[src/rtl/bank_rd_arb_pkg.sv]
// Shared constants, FSM state type and helpers for the four-lane banked read arbiter.
package bank_rd_arb_pkg;

   localparam int DW     = 14;
   localparam int AW     = 9;
   localparam int NLANES = 4;
   localparam int NBANKS = 4;
   localparam int LW     = 2;

   typedef enum logic [0:0] {
      ST_IDLE  = 1'b0,
      ST_ISSUE = 1'b1
   } arb_state_t;

   // True when any two lanes of a packed index vector target the same bank.
   function automatic logic has_dup_idx(input logic [NLANES*LW-1:0] idx);
      logic dup;
      dup = 1'b0;
      for (int i = 0; i < NLANES; i++) begin
         for (int j = i + 1; j < NLANES; j++) begin
            if (idx[i*LW +: LW] == idx[j*LW +: LW]) begin
               dup = 1'b1;
            end else begin
               dup = dup;
            end
         end
      end
      return dup;
   endfunction

endpackage

[src/rtl/bank_lane_pick.sv]
// Per-bank selector: lowest-numbered pending lane aimed at each bank, plus the resulting lane grant mask.
module bank_lane_pick
   import bank_rd_arb_pkg::*;
(
   input  logic [NLANES-1:0]    pend,
   input  logic [NLANES*LW-1:0] idx,
   output logic [NBANKS-1:0]    bank_hit,
   output logic [NBANKS*LW-1:0] bank_lane,
   output logic [NLANES-1:0]    lane_grant
);

   // Scan lanes high to low so the lowest matching lane wins.
   always_comb begin
      bank_hit   = {NBANKS{1'b0}};
      bank_lane  = {(NBANKS*LW){1'b0}};
      lane_grant = {NLANES{1'b0}};
      for (int b = 0; b < NBANKS; b++) begin
         for (int l = NLANES - 1; l >= 0; l--) begin
            if (pend[l] && (idx[l*LW +: LW] == LW'(b))) begin
               bank_hit[b]            = 1'b1;
               bank_lane[b*LW +: LW]  = LW'(l);
            end else begin
               bank_hit[b]            = bank_hit[b];
            end
         end
      end
      for (int b = 0; b < NBANKS; b++) begin
         if (bank_hit[b]) begin
            lane_grant[bank_lane[b*LW +: LW]] = 1'b1;
         end else begin
            lane_grant = lane_grant;
         end
      end
   end

endmodule

[src/rtl/bank_rd_arb.sv]
// Four-lane read arbiter: issues lanes to their banks in conflict-free groups and reassembles the
// returned data in lane order, one response per accepted request.
module bank_rd_arb #(
   parameter int DW = bank_rd_arb_pkg::DW,
   parameter int AW = bank_rd_arb_pkg::AW
) (
   input  logic          clk,
   input  logic          rstn,
   input  logic          req_valid,
   output logic          req_ready,
   input  logic [1:0]    lane_idx0,
   input  logic [1:0]    lane_idx1,
   input  logic [1:0]    lane_idx2,
   input  logic [1:0]    lane_idx3,
   input  logic [AW-1:0] lane_add0,
   input  logic [AW-1:0] lane_add1,
   input  logic [AW-1:0] lane_add2,
   input  logic [AW-1:0] lane_add3,
   output logic          bank_ren0,
   output logic          bank_ren1,
   output logic          bank_ren2,
   output logic          bank_ren3,
   output logic [AW-1:0] bank_addr0,
   output logic [AW-1:0] bank_addr1,
   output logic [AW-1:0] bank_addr2,
   output logic [AW-1:0] bank_addr3,
   input  logic [DW-1:0] bank_rdata0,
   input  logic [DW-1:0] bank_rdata1,
   input  logic [DW-1:0] bank_rdata2,
   input  logic [DW-1:0] bank_rdata3,
   output logic          rsp_valid,
   output logic [DW-1:0] rsp_data0,
   output logic [DW-1:0] rsp_data1,
   output logic [DW-1:0] rsp_data2,
   output logic [DW-1:0] rsp_data3,
   output logic          conflict,
   output logic [15:0]   conflict_cnt
);

   import bank_rd_arb_pkg::*;

   arb_state_t          state_r;
   arb_state_t          state_nxt_s;
   logic [NLANES-1:0]   pend_r;
   logic [NLANES*LW-1:0] idx_r;
   logic [AW-1:0]       add_r [NLANES];

   logic [NBANKS-1:0]   hit_s;
   logic [NBANKS*LW-1:0] bank_lane_s;
   logic [NLANES-1:0]   grant_s;
   logic                issue_s;
   logic                ready_s;
   logic                last_grp_s;
   logic                accept_s;
   logic                first_grp_s;

   logic [NBANKS-1:0]   ren_r;
   logic [AW-1:0]       addr_r [NBANKS];

   logic [NLANES-1:0]   t1_mask_r;
   logic [NLANES-1:0]   t2_mask_r;
   logic                t1_last_r;
   logic                t2_last_r;
   logic [NLANES*LW-1:0] t1_idx_r;
   logic [NLANES*LW-1:0] t2_idx_r;

   logic [DW-1:0]       rdata_s [NBANKS];
   logic [DW-1:0]       cap_s [NLANES];
   logic [DW-1:0]       hold_r [NLANES];
   logic [DW-1:0]       rsp_data_r [NLANES];
   logic                rsp_valid_r;
   logic                conflict_r;
   logic [15:0]         conflict_cnt_r;

   assign rdata_s[0] = bank_rdata0;
   assign rdata_s[1] = bank_rdata1;
   assign rdata_s[2] = bank_rdata2;
   assign rdata_s[3] = bank_rdata3;

   bank_lane_pick u_pick (
      .pend       (pend_r),
      .idx        (idx_r),
      .bank_hit   (hit_s),
      .bank_lane  (bank_lane_s),
      .lane_grant (grant_s)
   );

   assign last_grp_s  = issue_s && ((pend_r & ~grant_s) == {NLANES{1'b0}});
   assign accept_s    = req_valid && ready_s;
   assign first_grp_s = issue_s && (pend_r == {NLANES{1'b1}});

   // FSM state register.
   always_ff @(posedge clk or negedge rstn) begin
      if (!rstn) begin
         state_r <= ST_IDLE;
      end else begin
         state_r <= state_nxt_s;
      end
   end

   // FSM next state: stay in ISSUE while lanes remain or a new request arrives.
   always_comb begin
      state_nxt_s = ST_IDLE;
      case (state_r)
         ST_IDLE: begin
            if (accept_s) begin
               state_nxt_s = ST_ISSUE;
            end else begin
               state_nxt_s = ST_IDLE;
            end
         end
         ST_ISSUE: begin
            if (last_grp_s && !accept_s) begin
               state_nxt_s = ST_IDLE;
            end else begin
               state_nxt_s = ST_ISSUE;
            end
         end
         default: state_nxt_s = ST_IDLE;
      endcase
   end

   // FSM outputs: a new request fits only once the current group drains pending.
   always_comb begin
      issue_s = 1'b0;
      ready_s = 1'b0;
      case (state_r)
         ST_IDLE: begin
            issue_s = 1'b0;
            ready_s = 1'b1;
         end
         ST_ISSUE: begin
            issue_s = 1'b1;
            ready_s = ((pend_r & ~grant_s) == {NLANES{1'b0}});
         end
         default: begin
            issue_s = 1'b0;
            ready_s = 1'b0;
         end
      endcase
   end

   // Request latch and pending-lane bookkeeping.
   always_ff @(posedge clk or negedge rstn) begin
      if (!rstn) begin
         pend_r <= {NLANES{1'b0}};
         idx_r  <= {(NLANES*LW){1'b0}};
         for (int l = 0; l < NLANES; l++) begin
            add_r[l] <= {AW{1'b0}};
         end
      end else if (accept_s) begin
         pend_r   <= {NLANES{1'b1}};
         idx_r    <= {lane_idx3, lane_idx2, lane_idx1, lane_idx0};
         add_r[0] <= lane_add0;
         add_r[1] <= lane_add1;
         add_r[2] <= lane_add2;
         add_r[3] <= lane_add3;
      end else if (issue_s) begin
         pend_r <= pend_r & ~grant_s;
      end else begin
         pend_r <= pend_r;
      end
   end

   // Bank command outputs; an idle bank keeps its last address.
   always_ff @(posedge clk or negedge rstn) begin
      if (!rstn) begin
         ren_r <= {NBANKS{1'b0}};
         for (int b = 0; b < NBANKS; b++) begin
            addr_r[b] <= {AW{1'b0}};
         end
      end else begin
         ren_r <= hit_s & {NBANKS{issue_s}};
         for (int b = 0; b < NBANKS; b++) begin
            if (issue_s && hit_s[b]) begin
               addr_r[b] <= add_r[bank_lane_s[b*LW +: LW]];
            end else begin
               addr_r[b] <= addr_r[b];
            end
         end
      end
   end

   // Two-stage tracking of the issued group so capture lines up with the bank read latency.
   always_ff @(posedge clk or negedge rstn) begin
      if (!rstn) begin
         t1_mask_r <= {NLANES{1'b0}};
         t2_mask_r <= {NLANES{1'b0}};
         t1_last_r <= 1'b0;
         t2_last_r <= 1'b0;
         t1_idx_r  <= {(NLANES*LW){1'b0}};
         t2_idx_r  <= {(NLANES*LW){1'b0}};
      end else begin
         t1_mask_r <= grant_s & {NLANES{issue_s}};
         t1_last_r <= last_grp_s;
         t1_idx_r  <= idx_r;
         t2_mask_r <= t1_mask_r;
         t2_last_r <= t1_last_r;
         t2_idx_r  <= t1_idx_r;
      end
   end

   // Merge freshly returned lanes with those captured by earlier groups.
   always_comb begin
      for (int l = 0; l < NLANES; l++) begin
         cap_s[l] = hold_r[l];
         if (t2_mask_r[l]) begin
            cap_s[l] = rdata_s[t2_idx_r[l*LW +: LW]];
         end else begin
            cap_s[l] = hold_r[l];
         end
      end
   end

   // Holding registers and response output.
   always_ff @(posedge clk or negedge rstn) begin
      if (!rstn) begin
         rsp_valid_r <= 1'b0;
         for (int l = 0; l < NLANES; l++) begin
            hold_r[l]     <= {DW{1'b0}};
            rsp_data_r[l] <= {DW{1'b0}};
         end
      end else begin
         rsp_valid_r <= t2_last_r;
         for (int l = 0; l < NLANES; l++) begin
            hold_r[l] <= cap_s[l];
            if (t2_last_r) begin
               rsp_data_r[l] <= cap_s[l];
            end else begin
               rsp_data_r[l] <= rsp_data_r[l];
            end
         end
      end
   end

   // Conflict pulse and saturating count, raised while the first group of a request issues.
   always_ff @(posedge clk or negedge rstn) begin
      if (!rstn) begin
         conflict_r     <= 1'b0;
         conflict_cnt_r <= 16'd0;
      end else if (first_grp_s && has_dup_idx(idx_r)) begin
         conflict_r <= 1'b1;
         if (conflict_cnt_r != 16'hFFFF) begin
            conflict_cnt_r <= conflict_cnt_r + 16'd1;
         end else begin
            conflict_cnt_r <= conflict_cnt_r;
         end
      end else begin
         conflict_r     <= 1'b0;
         conflict_cnt_r <= conflict_cnt_r;
      end
   end

   assign req_ready    = ready_s;
   assign bank_ren0    = ren_r[0];
   assign bank_ren1    = ren_r[1];
   assign bank_ren2    = ren_r[2];
   assign bank_ren3    = ren_r[3];
   assign bank_addr0   = addr_r[0];
   assign bank_addr1   = addr_r[1];
   assign bank_addr2   = addr_r[2];
   assign bank_addr3   = addr_r[3];
   assign rsp_valid    = rsp_valid_r;
   assign rsp_data0    = rsp_data_r[0];
   assign rsp_data1    = rsp_data_r[1];
   assign rsp_data2    = rsp_data_r[2];
   assign rsp_data3    = rsp_data_r[3];
   assign conflict     = conflict_r;
   assign conflict_cnt = conflict_cnt_r;

endmodule

[config.mk]
export PLATFORM = asap7
export DESIGN_NAME = bank_rd_arb
export DESIGN_NICKNAME = d
export VERILOG_FILES = /design/src/rtl/bank_rd_arb_pkg.sv /design/src/rtl/bank_lane_pick.sv /design/src/rtl/bank_rd_arb.sv
export SDC_FILE = /design/constraint.sdc
export NUM_CORES = 1
export LEC_CHECK = 0
export CAP_MARGIN = 20
export CELL_PAD_IN_SITES_DETAIL_PLACEMENT = 0
export CELL_PAD_IN_SITES_GLOBAL_PLACEMENT = 2
export CORE_UTILIZATION = 38
export CORNER = BC
export DETAILED_ROUTE_END_ITERATION = 8
export DONT_BUFFER_PORTS = 1
export GPL_TIMING_DRIVEN = 0
export PLACE_DENSITY = 0.77
export SETUP_SLACK_MARGIN = 20.0
export SLEW_MARGIN = 20
export SYNTH_ARGS = -nofsm -noshare
export SYNTH_HDL_FRONTEND = slang
export SYNTH_SLANG_ARGS = --single-unit
export TNS_END_PERCENT = 10
[constraint.sdc]
# times in ps, capacitances in fF
create_clock -name clk -period 240 [get_ports clk]
set_input_delay 0 -clock clk [delete_from_list [all_inputs] [get_ports clk]]
set_output_delay 0 -clock clk [all_outputs]
set_load 5 [all_outputs]
### Word level (Yosys, flattened, before mapping)

Index checks and enable logic that the tools add are counted.

| word-level totals | value |
|---|---|
| register bits after elaboration | 245 |
| RAM bits | 0 |
| ROM bits | 0 |
| input bits | 103 |
| memories | 0 |
| bits in latches | 0 |
| output and inout port bits | 115 |

| cells by class | value |
|---|---|
| divide/modulo/power cells | 0 |
| eq/ne operators | 20 |
| mux-type cells | 86 |
| shift operators | 0 |
| $lt $le $gt $ge | 16 |
| add/sub/neg operators | 1 |
| multipliers | 0 |
| reductions and logical operators | 37 |
| bitwise gates (word level) | 16 |

Operators by type and width:

| operator | count |
|---|---|
| 14-bit 2-to-1 mux | 12 |
| 14-bit binary-select mux with 2-bit select | 4 |
| 9-bit binary-select mux with 2-bit select | 4 |
| 9-bit 2-to-1 mux | 8 |
| 2-bit 2-to-1 mux | 16 |
| 1-bit logical AND | 29 |
| 1-bit 2-to-1 mux | 29 |
| 3-bit greater-or-equal comparator, second input constant | 8 |
| 4-bit 2-to-1 mux | 6 |
| 2-bit inverter with 3-bit output | 8 |
| 16-bit by 1-bit adder with 16-bit output, second input constant | 1 |
| 2-bit equality test, second input constant | 8 |
| 16-bit != test, second input constant | 1 |
| 4-bit AND | 3 |
| 2-bit equality test | 6 |
| 2-bit by 3-bit < comparator with 1-bit output, second input constant | 4 |
| 4-bit bitwise OR | 3 |
| 1-bit demux with 2-bit select | 4 |
| 2-bit by 1-bit equality test with 1-bit output, second input constant | 4 |
| 2-bit by 1-bit greater-or-equal comparator with 1-bit output, second input constant | 4 |
| 2-bit logical NOT | 4 |
| 1-bit case mux with 2 select lines | 3 |
| 4-bit equality test, second input constant | 1 |
| 4-bit logical NOT | 1 |
| 5 further kinds | 5 |

### Logic depth before layout (Yosys ltp)

Gate-level depths: netlist of run 1.

| depth | value |
|---|---|
| depth in word-level cells | 26 |
| gate-level depth with buffers | 9 |
| gate-level depth less buffers | 6 |

### Hierarchy

Synthesis of run 1 repeated with hierarchy kept, for this count alone.

| second synthesis, totals | value |
|---|---|
| cells, all modules | 1,479 |
| area total of the unflattened synthesis | 200.883 um2 |

By module, submodules not included:

| module | times used | cells each | area each (um2) |
|---|---|---|---|
| bank_rd_arb | 1 | 1,413 | 194.876 |
| bank_lane_pick | 1 | 66 | 6.007 |

### Worst setup path before layout of run 1

Ideal clock, no wire load.

| path | value |
|---|---|
| path type | reg-to-reg |
| start point | register conflict_cnt_r[1], in the netlist conflict_cnt[1] |
| end point | register conflict_cnt_r[3], in the netlist conflict_cnt[3] |
| data required time | 225.3 ps |
| setup slack | -15.6 ps |
| arrival | 240.9 ps |
| period minus slack after synthesis | 255.6 ps |
| cell stages (with the launch flop) | 8 |
| cells stage by stage | DFFASRHQNx1 > OR4x1 > OR3x1 > OR5x1 > NAND3x1 > BUFx3 > OR4x1 > XNOR2x2 |

| on the way | value |
|---|---|
| longest elaborated chain between the ends | 2 |
| elaborated cells between the ends (all ways) | 3 |
| those cells by class | 1 x add/sub; 1 x eq/ne; 1 x reduce/logical |

RTL lines:

| element | RTL line | RTL |
|---|---|---|
| start, declared | bank_rd_arb.sv:73 | `logic [15:0] conflict_cnt_r;` |
| start signal, assigned | bank_rd_arb.sv:244 | `conflict_cnt_r <= conflict_cnt_r + 16'd1;` |
| start signal, assigned | bank_rd_arb.sv:246 | `conflict_cnt_r <= conflict_cnt_r;` |
| start signal, assigned | bank_rd_arb.sv:250 | `conflict_cnt_r <= conflict_cnt_r;` |
| parallel branches: the longest is 2 deep, another holds 16-bit by 1-bit adder with 16-bit output | - |  |

Parallel ways; which one is timed is not known.
A chain may end at the register's enable or synchronous reset.

### Final worst setup path of run 1

| path | value |
|---|---|
| start point | register pend_r[2] |
| end point | output port req_ready |

| on the way | value |
|---|---|
| longest elaborated chain between the ends | 19 |
| elaborated cells between the ends (all ways) | 59 |
| those cells by class | 8 x order compare; 37 x mux; 5 x bitwise; 9 x reduce/logical |

RTL lines:

| element | RTL line | RTL |
|---|---|---|
| start, declared | bank_rd_arb.sv:44 | `logic [NLANES-1:0] pend_r;` |
| start signal, assigned | bank_rd_arb.sv:146 | `pend_r <= {NLANES{1'b0}};` |
| start signal, assigned | bank_rd_arb.sv:152 | `pend_r <= {NLANES{1'b1}};` |
| start signal, assigned | bank_rd_arb.sv:159 | `pend_r <= pend_r & ~grant_s;` |
| 1-bit logical AND | bank_lane_pick.sv:19 | `if (pend[l] && (idx[l*LW +: LW] == LW'(b))) begin` |
| 2-bit 2-to-1 mux (3 in a row) | bank_lane_pick.sv:19 |  |
| 2-bit by 3-bit < comparator with 1-bit output (not written as such) or 2-bit by 1-bit greater-or-equal comparator with 1-bit output (tied branches) | bank_lane_pick.sv:29 | `lane_grant[bank_lane[b*LW +: LW]] = 1'b1;` |
| 1-bit logical AND (not written as such) | bank_lane_pick.sv:29 |  |
| 1-bit 2-to-1 mux (not written as such) | bank_lane_pick.sv:29 |  |
| 1-bit demux with 2-bit select | bank_lane_pick.sv:29 |  |
| 4-bit 2-to-1 mux | bank_lane_pick.sv:28 | `if (bank_hit[b]) begin` |
| 4-bit bitwise OR (no line) | - |  |
| 4-bit 2-to-1 mux | bank_lane_pick.sv:28 |  |
| 4-bit bitwise OR (no line) | - |  |
| 4-bit 2-to-1 mux | bank_lane_pick.sv:28 |  |
| 4-bit bitwise OR (no line) | - |  |
| 4-bit 2-to-1 mux | bank_lane_pick.sv:28 |  |
| 4-bit inverter | bank_rd_arb.sv:134 | `ready_s = ((pend_r & ~grant_s) == {NLANES{1'b0}});` |
| 4-bit AND * | bank_rd_arb.sv:134 |  |
| 4-bit logical NOT * | bank_rd_arb.sv:134 |  |
| 1-bit case mux with 2 select lines * | bank_rd_arb.sv:127 | `case (state_r)` |
| end, declared | bank_rd_arb.sv:10 | `output logic req_ready,` |

Every way passes the cells marked *; elsewhere a longest branch is shown, timed or not.

==> results of run 1 <==
stage by stage:
stage,setup slack [ps],hold WS [ps]
global placement,-24.4,0.394
global route,-38.1,2.22
floorplan,-7.33,-16.9
CTS,-32.4,-31.9
detailed placement,-23.7,-8.99
finish,-32.2,2.22
worst max-delay path: stages, from the launching register on:
cell	delay, ps
DFFASRHQNx1	58
OR2x2	25
OA211x2	23
AO22x2	21
OR3x2	26
AO21x2	21
BUFx6f	15
BUFx12f	14
synthesized netlist by cell type, types with 7 or more instances:
library cell / n
NOR2x1: 59
AO21x1: 227
AO32x1: 47
INVx1: 279
OR2x2: 7
XNOR2x2: 23
AND3x1: 42
AND2x2: 183
OAI21x1: 7
OA211x2: 116
BUFx2: 93
AOI21x1: 20
NAND2x1: 64
DFFASRHQNx1: 245
OR3x1: 15
AOI221x1: 26
OA222x2: 9
timing repair:
action,CTS,global route
setup endpoints to repair,97,142
setup buffers,38,5
pin swaps,24,46
gates cloned,4,2
endpoints found under the hold margin,406,29
hold buffers,400,87
per-layer routing:
layer,up-vias,track usage (%),part of all wire [%]
M1,6382,-,-
M2,9801,25.0,35
M3,1291,24.3,51
M4,205,3.46,10
M5,2,2.56,3.4
M6,0,0,0
M7,-,0,0
cell families (layout without fill, tap and decap cells):
kind of cell / count (synthesis) / in the layout / share of synthesized area, %
xor gates and xnor gates: 23 / 23 / 1.82
AOI/OAI and AO/OA: 471 / 471 / 25.4
other: 1 / 245 / 0.0215
and+or+nand+nor: 383 / 384 / 16.7
buffers and inverters: 390 / 955 / 10.3
DFF: 245 / 245 / 45.8
final timing paths:
kind	to	slack [ps]	cells after the start
worst max register to register	add_r[4]	-30	11
worst max-delay path	req_ready	-32	7
worst min-delay path	rsp_valid	2	6
worst min register to register	t2_idx_r[0]	26	1
min in group clk	hold_r[23]	6	6
max in group asynchronous	conflict	122	7
flip-flops by register name, indices dropped and copies added (netlist names), 14 cells and up:
signal	flops
add_r	36
conflict_cnt	16
hold_r	56
rsp_data0	14
rsp_data1	14
rsp_data2	14
rsp_data3	14
placed cells by master, fill, tap and decap left out, types with 5 or more instances in the layout:
master | Yosys | routed
BUFx8 | 0 | 7
OR3x1 | 15 | 14
OAI21x1 | 7 | 7
NOR2x1 | 59 | 59
BUFx3 | 6 | 53
AO32x1 | 47 | 47
AND3x1 | 42 | 40
TIEHIx1 | 1 | 245
OR4x1 | 6 | 5
OA211x2 | 116 | 116
AO21x1 | 227 | 226
DFFASRHQNx1 | 245 | 245
BUFx4f | 0 | 5
OR2x2 | 7 | 7
OA222x2 | 9 | 9
BUFx6f | 6 | 29
AND2x2 | 183 | 179
INVx3 | 0 | 5
BUFx2 | 93 | 546
XNOR2x2 | 23 | 23
AOI21x1 | 20 | 20
BUFx12f | 1 | 7
BUFx16f | 0 | 16
NAND2x1 | 64 | 62
AOI221x1 | 26 | 26
INVx1 | 279 | 279
power by group:
part,switching (uW),internal [uW]
clock,579,675
sequential,526,2560
combinational,3790,3810
final cells by class:
class	instances	area, um2
Sequential cell	245	92.9
Clock buffer	21	5.67
Clock inverter	6	0.744
Buffer	106	10.6
Tie cell	245	10.7
Timing Repair Buffer	538	41.9
Fill cell	2738	259
Inverter	284	12.6
Multi-Input combinational cell	878	89.9
Tap cell	170	4.96
==> results.md, run 1 <==
* Crit path from: pend_r[2]
* DRT antenna net count at 0
* Wire length on M3 at 3200 um
* Finished Layout Cells at 2493
* Area contributors post-synth: DFFASRHQNx1, AO21x1, AND2x2
* Status: finished with violations
* Die Height at 25.1 um
* Placement Cell Area at 219 um2
* Largest net degree at the start of global routing at ~150
* WL per Instance at 2.52 um
* Fmax at between 3 and 4 GHz
* Crit path required time at 240 ps
* Share of layout cells above drive strength 1 at 44.6%
* Area leader, netlist: DFFASRHQNx1
* Yosys top cell area share at around 46%
* Clock Pin Slew Worst Setup and Hold Paths at 14 ps
* Unrepaired setup endpoints after global routing: yes
* Ys async rst share at 100%
* Sequential cell area fraction in the yosys report at 45.8%
* DIE WIDTH at approximately 25 um
* Die footprint at 631 um2
* Setup ws final at -32.2 ps
* Mapped Area at roughly 200 um2
* First-pass GRT wire length at 9060 um
* Iteration-0 DRC Markers at 399
* Failing checks: negative setup slack
* Clk sinks at 245
* Port Buf Inserts at 0
* Residual DRC at 0
* PD cells at 44200 nW/um2
* Design Area, Final at 270 um2
* Layout Nets at around 2400
* GPL Wtd Cong at ~0.58
* Max-cap violations at 0
* Final HPWL DP at roughly 4200 um
* Setup violations, final at 55
* Bufs on Longest Clock Path at 3
* CTS tree: done
* Post-synthesis register bit count at 245
* Worst slew margin at 15.5%
* Wl on M2 at around 2200 um
* Drt pass-1 iters at 4
* Total GRT Usage at 11.4%
* Final core occ at 51.0%
* Post-Synthesis Cells at 1513
* Ports at 218
* Final TNS setup at -982 ps
* Power Total at 11900 uW
* Core area at 529 um2
* Clock latency on the worst-skew pair at 67 ps
* Via count at 17700
* Pleak at 0.138 uW
* Total Routed Length at 6280 um
* # rows at 85
* Crit path DAT at 272 ps
* Critical path capture point type: output port
* Setup Crit Path Kind: register to output port
* H-tree depth at 1
* Syn. warnings at 1
* FF-to-FF Start: idx_r[0]
* Via density at 7.09
* Top_reg_cell synth: DFFASRHQNx1
* Syn Area/Cell at 0.134 um2
* Vias in the first global route at 15800
* Unique cell type count in the Yosys netlist at 36
* Num CTS Buffers at 16
* Antenna cells at 0
* Placed insts at 1928
* Worst Max-Slew Pin Slew at 271 ps
* Post-layout min period at 272 ps
* Final Hold Viols at 0
* Maximum vdd drop at roughly 14 mV
* Total global routing overflow at 0
* Min-Delay Path Class: primary input to async pin
* Layout area overhead at 33.0%
* Startpoint Class: register
* Initial Utilization at 38.4%
* DR WL M4 at between 600 and 700 um
* Tcrit/Tclk final at 113%
* Root Driver: BUFx8
* Clk_skew at 5.26 ps
* CP Max Fanout at 7
* Slew Viols, Final at 0
Power figures use the tool's default switching activity.
==> inputs of run 2 (changes only) <==
--- a/config.mk
+++ b/config.mk
@@ -12,7 +12,8 @@
 export CORNER = BC
 export DETAILED_ROUTE_END_ITERATION = 8
 export DONT_BUFFER_PORTS = 1
-export GPL_TIMING_DRIVEN = 0
+export GPL_ROUTABILITY_DRIVEN = 0
+export GPL_TIMING_DRIVEN = 1
 export PLACE_DENSITY = 0.77
 export SETUP_SLACK_MARGIN = 20.0
 export SLEW_MARGIN = 20
==> run 2 against run 1 <==
  * The flow still finishes with violations (negative setup slack)
  * Combinational power fell by 4.1%
  * Largest cell class unchanged
  * Hold slack improved by 2.5 ps
  * Sequential cell count unchanged
  * Clock skew is 2.2 ps higher
  * Critical endpoint unchanged
==> results.md, run 2 (synthesized netlist as in run 1, its figures left out) <==
* Final HPWL DP at 3800 um
* Setup crit end: req_ready
* Final Hold Viols at 0
* Worst slew margin at 23.9%
* Maximum vdd drop at 13.7 mV
* Layout Nets at 2352
* Via density at 7.13
* Crit path from: idx_r[0]
* Root Driver: BUFx8
* Tcrit/Tclk final at 113%
* Status: finished with violations
* Final core occ at 50.2%
* R2R cell count at 10
* Unrepaired setup endpoints after global routing: yes
* Multi-input gate area in the final layout at 90.2 um2
* Worst Max-Slew Pin Slew at about 240 ps
* Crit path required time at 240 ps
* First-pass GRT wire length at 8550 um
* Power Total at 11600 uW
* Most frequent cells in the layout: BUFx2, INVx1, DFFASRHQNx1, TIEHIx1, AO21x1
* Crit path DAT at 272 ps
* Fillers at 2685
* Iteration-0 DRC Markers at 384
* FF-to-FF Start: idx_r[3]
* CP Max Fanout at 3
* Antenna cells at 0
* Fmax at 3.68 GHz
* Startpoint Class: register
* Min-delay src: bank_rdata1[4]
* Reg2reg setup slack at -29 ps
* R2r endpoint: add_r[3]
* Reg with most FFs: hold_r
* Clock latency on the worst-skew pair at 67 ps
* Vias in the first global route at 15100
* CTS tree: done
* Max-cap violations at 0
* Layout area overhead at 30.8%
* Ports at ~220
* Largest net degree at the start of global routing at 155
* Design Area, Final at roughly 270 um2
* Port Buf Inserts at 0
* WL per Instance at 2.42 um
* Num CTS Buffers at 16
* Fin Hold WS at 4.69 ps
* Slew Viols, Final at 0
* FF/Latch Area at around 93 um2
* Core area at 529 um2
* Residual DRC at 0
* Post-layout min period at roughly 270 ps
* Clk sinks at 245
* Via count at approximately 17000
* Critical path capture point type: output port
* Setup ws final at -31.6 ps
* Failing checks: negative setup slack
* Pleak at 0.135 uW
* Share of layout cells above drive strength 1 at approximately 43%
* Clk_skew at between 7 and 8 ps
* Clock Pin Slew Worst Setup and Hold Paths at 16 ps
* Max FFs per register at 56
* # rows at 85
* Setup Crit Path Kind: register to output port
* Die footprint at around 630 um2
* PD cells at ~44000 nW/um2
* H-tree depth at 1
* DRT antenna net count at 0
* Total GRT Usage at 10.6%
* Min-Delay Path Class: primary input to register
* Commonest non-fill, non-tap cell in the layout: BUFx2
* DIE WIDTH at between 20 and 30 um
* Bufs on Longest Clock Path at 3
* Die Height at 25.1 um
* Setup violations, final at 71
* Total global routing overflow at 0
* Placement Cell Area at 218 um2
* Total Routed Length at 5880 um
* Initial Utilization at 38.4%
* Final TNS setup at -1361 ps
* Drt pass-1 iters at 4
==> run 2: cell count changes in the layout (fill, tap and decap cells not counted), moves of 3 or more <==
cell,previous run,this run
BUFx12f,7,1
BUFx6f,29,39
BUFx10,0,3
BUFx4f,5,0
INVx1,279,276
NAND2x2,2,6
BUFx3,53,62
INVx2,3,6
BUFx2,546,469
==> run 2: cell type report <==
| class | count | area share, % |
|---|---|---|
| clock buffer | 21 | 2.18 |
| clock inverter | 6 | 0.384 |
| inverter | 284 | 4.74 |
| multi-input combinational | 879 | 34.0 |
| sequential | 245 | 35.0 |
| tap | 170 | 1.87 |
| tie | 245 | 4.03 |
| timing repair buffer | 578 | 17.9 |
==> run 2: routing by layer <==
layer,wire [um],vias up,track usage (%)
M1,-,6252,-
M2,2070,9580,23.7
M3,2980,1271,22.3
M4,628,201,3.02
M5,198,4,2.33
M6,0,0,0
M7,0,-,0
==> run 2: metrics by stage <==
step / std cells / setup slack (ps)
2_1_floorplan: 1757 / -7.33
3_3_place_gp: 1892 / -7.29
3_5_place_dp: 1893 / -7.13
4_1_cts: 2337 / -29.3
5_1_grt: 2428 / -38.5
6_report: 2428 / -31.6
==> run 2: worst min path at each step <==
stage	end	cells after the start
after floorplan	add_r[0]	0
after global placement	rsp_data0[10]	0
after detailed placement	rsp_data3[10]	0
after CTS	add_r[17]	4
after global routing	hold_r[18]	6
final	hold_r[18]	6
==> run 2: critical path, stage by stage (launching register included) <==
cell,delay [ps]
DFFASRHQNx1,50
BUFx3,20
OA33x2,30
AO33x2,30
OR3x2,26
AO21x2,20
BUFx6f,13
BUFx6f,13
==> run 2: timing repair <==
item	CTS	global route
setup buffers	22	4
endpoints found under the setup margin	87	140
endpoints found under the hold margin	406	28
pin swaps	37	43
hold buffers	391	80
gates cloned	4	6
==> run 2: report_power, final <==
part,internal [uW],switching (uW),total [uW]
logic,3580,3700,7290
clock network,697,601,1300
registers,2560,498,3060
